===== config.mk =====
export PLATFORM = asap7
export DESIGN_NAME = mem_request_unit
export DESIGN_NICKNAME = d
export VERILOG_FILES = /design/src/rtl/mem_request_unit.sv
export SDC_FILE = /design/constraint.sdc
export NUM_CORES = 1
export LEC_CHECK = 0
export ABC_AREA = 1
export BUFFER_PORTS_ARGS = -buffer_cell BUFx2_ASAP7_75t_R
export CORE_MARGIN = 1
export CORE_UTILIZATION = 35
export CORNER = BC
export CTS_CLUSTER_SIZE = 20
export DETAILED_ROUTE_END_ITERATION = 10
export HOLD_SLACK_MARGIN = 3.0
export SETUP_SLACK_MARGIN = 20.0
export SLEW_MARGIN = 20
export SYNTH_ARGS = -nofsm -noshare
export SYNTH_HDL_FRONTEND = slang
export SYNTH_SLANG_ARGS = --single-unit

===== constraint.sdc =====
# times in ps, capacitances in fF
create_clock -name clock -period 500 [get_ports clock]
set_input_delay 100 -clock clock [delete_from_list [all_inputs] [get_ports clock]]
set_output_delay 100 -clock clock [all_outputs]
set_load 2 [all_outputs]

===== src/rtl/mem_request_unit.sv =====
// Memory request sequencer: data load/store then instruction fetch over one bus, holding halt.
// Optional bus-wait timeout with sticky bus_error is enabled by defining MEM_TIMEOUT_EN.
module mem_request_unit #(
  parameter int unsigned ADDR_W         = 32,
  parameter int unsigned DATA_W         = 32,
  parameter int unsigned TIMEOUT_CYCLES = 255
) (
  input  logic                clock,
  input  logic                reset,
  input  logic                new_cycle,
  input  logic                fetch_en,
  input  logic [ADDR_W-1:0]   pc,
  input  logic                data_read,
  input  logic                data_write,
  input  logic [ADDR_W-1:0]   data_addr,
  input  logic [DATA_W-1:0]   write_data,
  input  logic [DATA_W/8-1:0] byte_en,
  output logic                halt,
  output logic [DATA_W-1:0]   instruction,
  output logic [DATA_W-1:0]   read_data,
  output logic [ADDR_W-1:0]   bus_addr,
  output logic [DATA_W-1:0]   bus_wdata,
  output logic [DATA_W/8-1:0] bus_ben,
  output logic                bus_read,
  output logic                bus_write,
  input  logic                bus_busy,
  input  logic [DATA_W-1:0]   bus_rdata,
  output logic                bus_error
);

  localparam int unsigned BenW = DATA_W / 8;

  typedef enum logic [2:0] {
    StIdle,
    StDataReq,
    StDataWait,
    StFetchReq,
    StFetchWait,
    StDone
  } state_e;

  state_e              r_state;
  logic                r_halt;
  logic                r_bus_read;
  logic                r_bus_write;
  logic [ADDR_W-1:0]   r_bus_addr;
  logic [DATA_W-1:0]   r_bus_wdata;
  logic [BenW-1:0]     r_bus_ben;
  logic [DATA_W-1:0]   r_instruction;
  logic [DATA_W-1:0]   r_read_data;
  logic                r_is_read;
  logic                w_timeout;
  logic                w_done;

`ifdef MEM_TIMEOUT_EN
  localparam int unsigned CntW = (TIMEOUT_CYCLES > 1) ? $clog2(TIMEOUT_CYCLES) : 1;

  logic [CntW-1:0] r_wait_cnt;
  logic            r_bus_error;

  // Abort on the TIMEOUT_CYCLES-th busy clock of a wait.
  assign w_timeout = bus_busy && (r_state == StDataWait || r_state == StFetchWait) &&
                     (r_wait_cnt == CntW'(TIMEOUT_CYCLES - 1));

  always_ff @(posedge clock or posedge reset) begin
    if (reset) begin
      r_wait_cnt  <= '0;
      r_bus_error <= 1'b0;
    end else begin
      if (r_state == StDataReq || r_state == StFetchReq) begin
        r_wait_cnt <= '0;
      end else if ((r_state == StDataWait || r_state == StFetchWait) && bus_busy) begin
        r_wait_cnt <= r_wait_cnt + 1'b1;
      end
      if (w_timeout) begin
        r_bus_error <= 1'b1;
      end
    end
  end

  assign bus_error = r_bus_error;
`else
  assign w_timeout = 1'b0;
  assign bus_error = 1'b0;
`endif

  assign w_done = !bus_busy || w_timeout;

  always_ff @(posedge clock or posedge reset) begin
    if (reset) begin
      r_state       <= StIdle;
      r_halt        <= 1'b0;
      r_bus_read    <= 1'b0;
      r_bus_write   <= 1'b0;
      r_bus_addr    <= '0;
      r_bus_wdata   <= '0;
      r_bus_ben     <= '0;
      r_instruction <= '0;
      r_read_data   <= '0;
      r_is_read     <= 1'b0;
    end else begin
      // Strobes are single-clock pulses, raised on the edge entering a REQ state.
      r_bus_read  <= 1'b0;
      r_bus_write <= 1'b0;
      unique case (r_state)
        StIdle: begin
          if (new_cycle) begin
            if (data_read || data_write) begin
              r_state     <= StDataReq;
              r_halt      <= 1'b1;
              r_bus_addr  <= data_addr;
              r_bus_ben   <= byte_en;
              r_bus_wdata <= write_data;
              r_bus_write <= data_write;
              r_bus_read  <= !data_write;
              r_is_read   <= !data_write;
            end else if (fetch_en) begin
              r_state    <= StFetchReq;
              r_halt     <= 1'b1;
              r_bus_addr <= pc;
              r_bus_ben  <= '1;
              r_bus_read <= 1'b1;
            end
          end
        end
        StDataReq: r_state <= StDataWait;
        StDataWait: begin
          if (w_done) begin
            if (r_is_read) begin
              r_read_data <= w_timeout ? '0 : bus_rdata;
            end
            if (fetch_en) begin
              r_state    <= StFetchReq;
              r_bus_addr <= pc;
              r_bus_ben  <= '1;
              r_bus_read <= 1'b1;
            end else begin
              r_state <= StDone;
            end
          end
        end
        StFetchReq: r_state <= StFetchWait;
        StFetchWait: begin
          if (w_done) begin
            r_instruction <= w_timeout ? '0 : bus_rdata;
            r_state       <= StDone;
          end
        end
        StDone: begin
          r_state <= StIdle;
          r_halt  <= 1'b0;
        end
        default: begin
          r_state <= StIdle;
          r_halt  <= 1'b0;
        end
      endcase
    end
  end

  assign halt        = r_halt;
  assign bus_read    = r_bus_read;
  assign bus_write   = r_bus_write;
  assign bus_addr    = r_bus_addr;
  assign bus_wdata   = r_bus_wdata;
  assign bus_ben     = r_bus_ben;
  assign instruction = r_instruction;
  assign read_data   = r_read_data;

endmodule


==> metrics.txt <==
CTS resizes=0; # diodes=0; predominant post-synthesis flop cell=DFFASRHQNx1; total power of the final layout=2.21 mW; residual overflow from global routing=0; vias per cell=5.76; ys async rst share=100%; Distinct cells, synth=23; average routed wire per standard cell=1.72 µm; crit end category=flop; final worst clock skew=3.52 ps; data required time of the worst path=546 ps; worst relative slew slack=33.4%; total number of vias=7765; proportion of layout cells with a drive suffix above 1=29.5%; instance count of the mapped netlist=811; Worst Hold End=bus_wdata[29]; Buffers on Ports=273; overall routing resource usage=7.52%; area of the multi-input gates=41.9 µm²; register bit total from synthesis=139; clock-pin slew of the registers on the worst-case setup and hold paths=12 ps; DPL Wire Length=1.77 mm; Worst-Margin Slew=213 ps; Seq. cell area=52.7 µm²; worst min path class=flop to flop; number of detailed-route iterations in the first pass=4; number of placement rows=64; Final Setup Violations=0; fillcell total=1688; post-layout worst setup margin=225 ps; clock latency at the later pin of the worst-skew pair=62 ps; chip width=19.5 µm; commonest cells in the synthesized netlist=INVx1, DFFASRHQNx1, NOR2x1, OAI21x1, AOI21x1; die boundary height=19.5 µm; die outline area=382 µm²; initial standard-cell utilization of the core=35.6%; Net count, final=1348; I/O pin total=275; final-layout setup total negative slack=0 ps; top cells by area, synth=DFFASRHQNx1, OAI21x1, INVx1; H-tree Lvls=4; Worst Setup Start Kind=flop; post-CTS setup buffer count=0; number of clock sinks=139; leading cell type by number of instances after synthesis=INVx1; placer's final routability congestion estimate=0.564; largest net degree at the start of global routing=84; largest area contributor in the synthesized netlist=DFFASRHQNx1; Num CTS Buffers=17; path depth of the worst reg2reg path=7; count of warnings emitted by yosys=1; area post-placement=135 µm²; number of hold-repair buffers added at the cts stage=0; Synth Area per Inst=0.133 µm²; share of synthesized cell area in full adder, half adder and majority cells=0%; number of routed nets with antenna violations=0; combinational family with the most area after synthesis=compound AO/OA/AOI/OAI gates; count of placed standard cells including taps=1316; source of the worst register-to-register timing path=r_state[1]; CTS tree=built; result of the run=finished, final reports clean; worst slack after detailed placement=185 ps; count of final max-slew check failures=0; hold path cells=1; sequential share of the synthesized area=48.9%; unrepaired setup endpoints after global routing=false; Final Routed Wirelength=2.32 mm; Yosys top cell area share=48.9%; final critical delay including setup and external delays=275 ps; core outline area=302 µm²; Synth-to-Final Area Change=30.2%; number of standard cells in the layout, taps in and fillers out=1348; post-route standard cell area excluding fillers=140 µm²; arrival time of data at the critical path endpoint=320 ps; simple-gate area share of the yosys netlist=16.4%; number of DRC markers in iteration 0=197; wire length of the first global-routing pass=3.69 mm; maxcap violations=0; Static Leakage=63.3 nW; IR drop worst, VDD=3.33 mV; worst flop-to-flop path endpoint=bus_wdata[14]; type of the worst setup path=flop to flop; Syn Std Cell Area=108 µm²; maximum clock frequency=3.64 GHz; final critical-path share of the clock period=54.9%; Hold Fails Final Rpt=0; root cell of the clock tree=BUFx4; launch instance of the worst min-delay path=bus_wdata[29]; post-synthesis xor/xnor area fraction=0%; Post-route DRC=0; reg-to-reg setup timing slack=225 ps; Pwr Density=15700 mW/mm²; peak fanout along the critical path=51; Clock Tree Buf Depth=2; area fraction in compound gates after synthesis=22.5%; vias in the first global route=7446
[worst max path at each step]
| stage | slack, ps | from | cells after the start | end |
|---|---|---|---|---|
| 6_report | 225 | r_state[1] | 7 | bus_wdata[14] |
| 3_3_place_gp | 189 | fetch_en | 6 | bus_addr[12] |
| 4_1_cts | 233 | r_state[1] | 6 | instruction[15] |
| 2_1_floorplan | 141 | reset | 1 | bus_addr[0] |
| 3_5_place_dp | 185 | fetch_en | 6 | bus_addr[22] |
| 5_1_grt | 220 | r_state[1] | 7 | bus_wdata[18] |
[metrics by stage]
step	hold slack, ps	utilization [%]
floorplan	37.5	-
global placement	38.8	44.5
detailed placement	39.3	44.5
CTS	39.5	46.2
global route	40.4	46.4
finish	39.2	46.4
[cells in the final DEF, fill, tap and decap left out, types with 2 or more instances in the layout]
| cell type | instances |
|---|---|
| INVx1 | 209 |
| TIEHIx1 | 139 |
| NOR2x1 | 104 |
| NAND2x1 | 53 |
| BUFx12 | 2 |
| BUFx2 | 273 |
| INVx5 | 2 |
| INVx2 | 3 |
| AND2x2 | 35 |
| BUFx8 | 2 |
| AO21x1 | 36 |
| BUFx3 | 4 |
| BUFx10 | 16 |
| BUFx16f | 2 |
| BUFx6f | 4 |
| OA21x2 | 3 |
| DFFASRHQNx1 | 139 |
| NAND2x2 | 2 |
| INVx3 | 6 |
| OAI21x1 | 104 |
| AOI21x1 | 70 |
| INVx4 | 2 |
| NOR2x2 | 2 |
[flip-flops by register name, summed over array words and instances, names as in the netlist]
signal and count:
bus_read 1, read_data 32, r_is_read 1, halt 1, bus_wdata 32, bus_write 1
bus_ben 4, instruction 32, bus_addr 32, r_state 3
[layer usage]
metal  up-vias  global-route usage (%)  routed length, µm
M1        3065                       -                  -
M2        4104                    15.9                848
M3         432                    14.2               1070
M4         164                    3.64                254
M5           0                    3.39                151
M6           0                       0                  0
M7           -                       0                  0
[kinds of logic after synthesis]
| family | count (synthesis) |
|---|---|
| other | 2 |
| buffers and inverters | 255 |
| DFF | 139 |
| AOI/OAI and AO/OA | 216 |
| and+or+nand+nor | 199 |
[layout make-up]
type / instances / area share, %
clock buffer: 21 / 2.98
tap: 128 / 2.66
inverter: 213 / 6.70
multi-input combinational: 415 / 29.9
sequential: 139 / 37.6
timing repair buffer: 283 / 15.3
tie: 140 / 4.37
clock inverter: 9 / 0.530
[worst max-delay path: stages (launching register included)]
cell,delay [ps]
DFFASRHQNx1,58
AND2x2,29
NAND2x1,15
NOR2x2,18
NAND2x2,31
BUFx6f,31
NOR2x1,21
AOI21x1,13
[power breakdown]
group / leakage [nW] / total (mW) / internal (mW) / switching (mW)
clock: 4.51 / 0.414 / 0.243 / 0.171
combinational: 42.8 / 1.04 / 0.408 / 0.633
sequential: 15.9 / 0.752 / 0.667 / 0.0842
No activity file was read; power rests on OpenSTA's default activity.
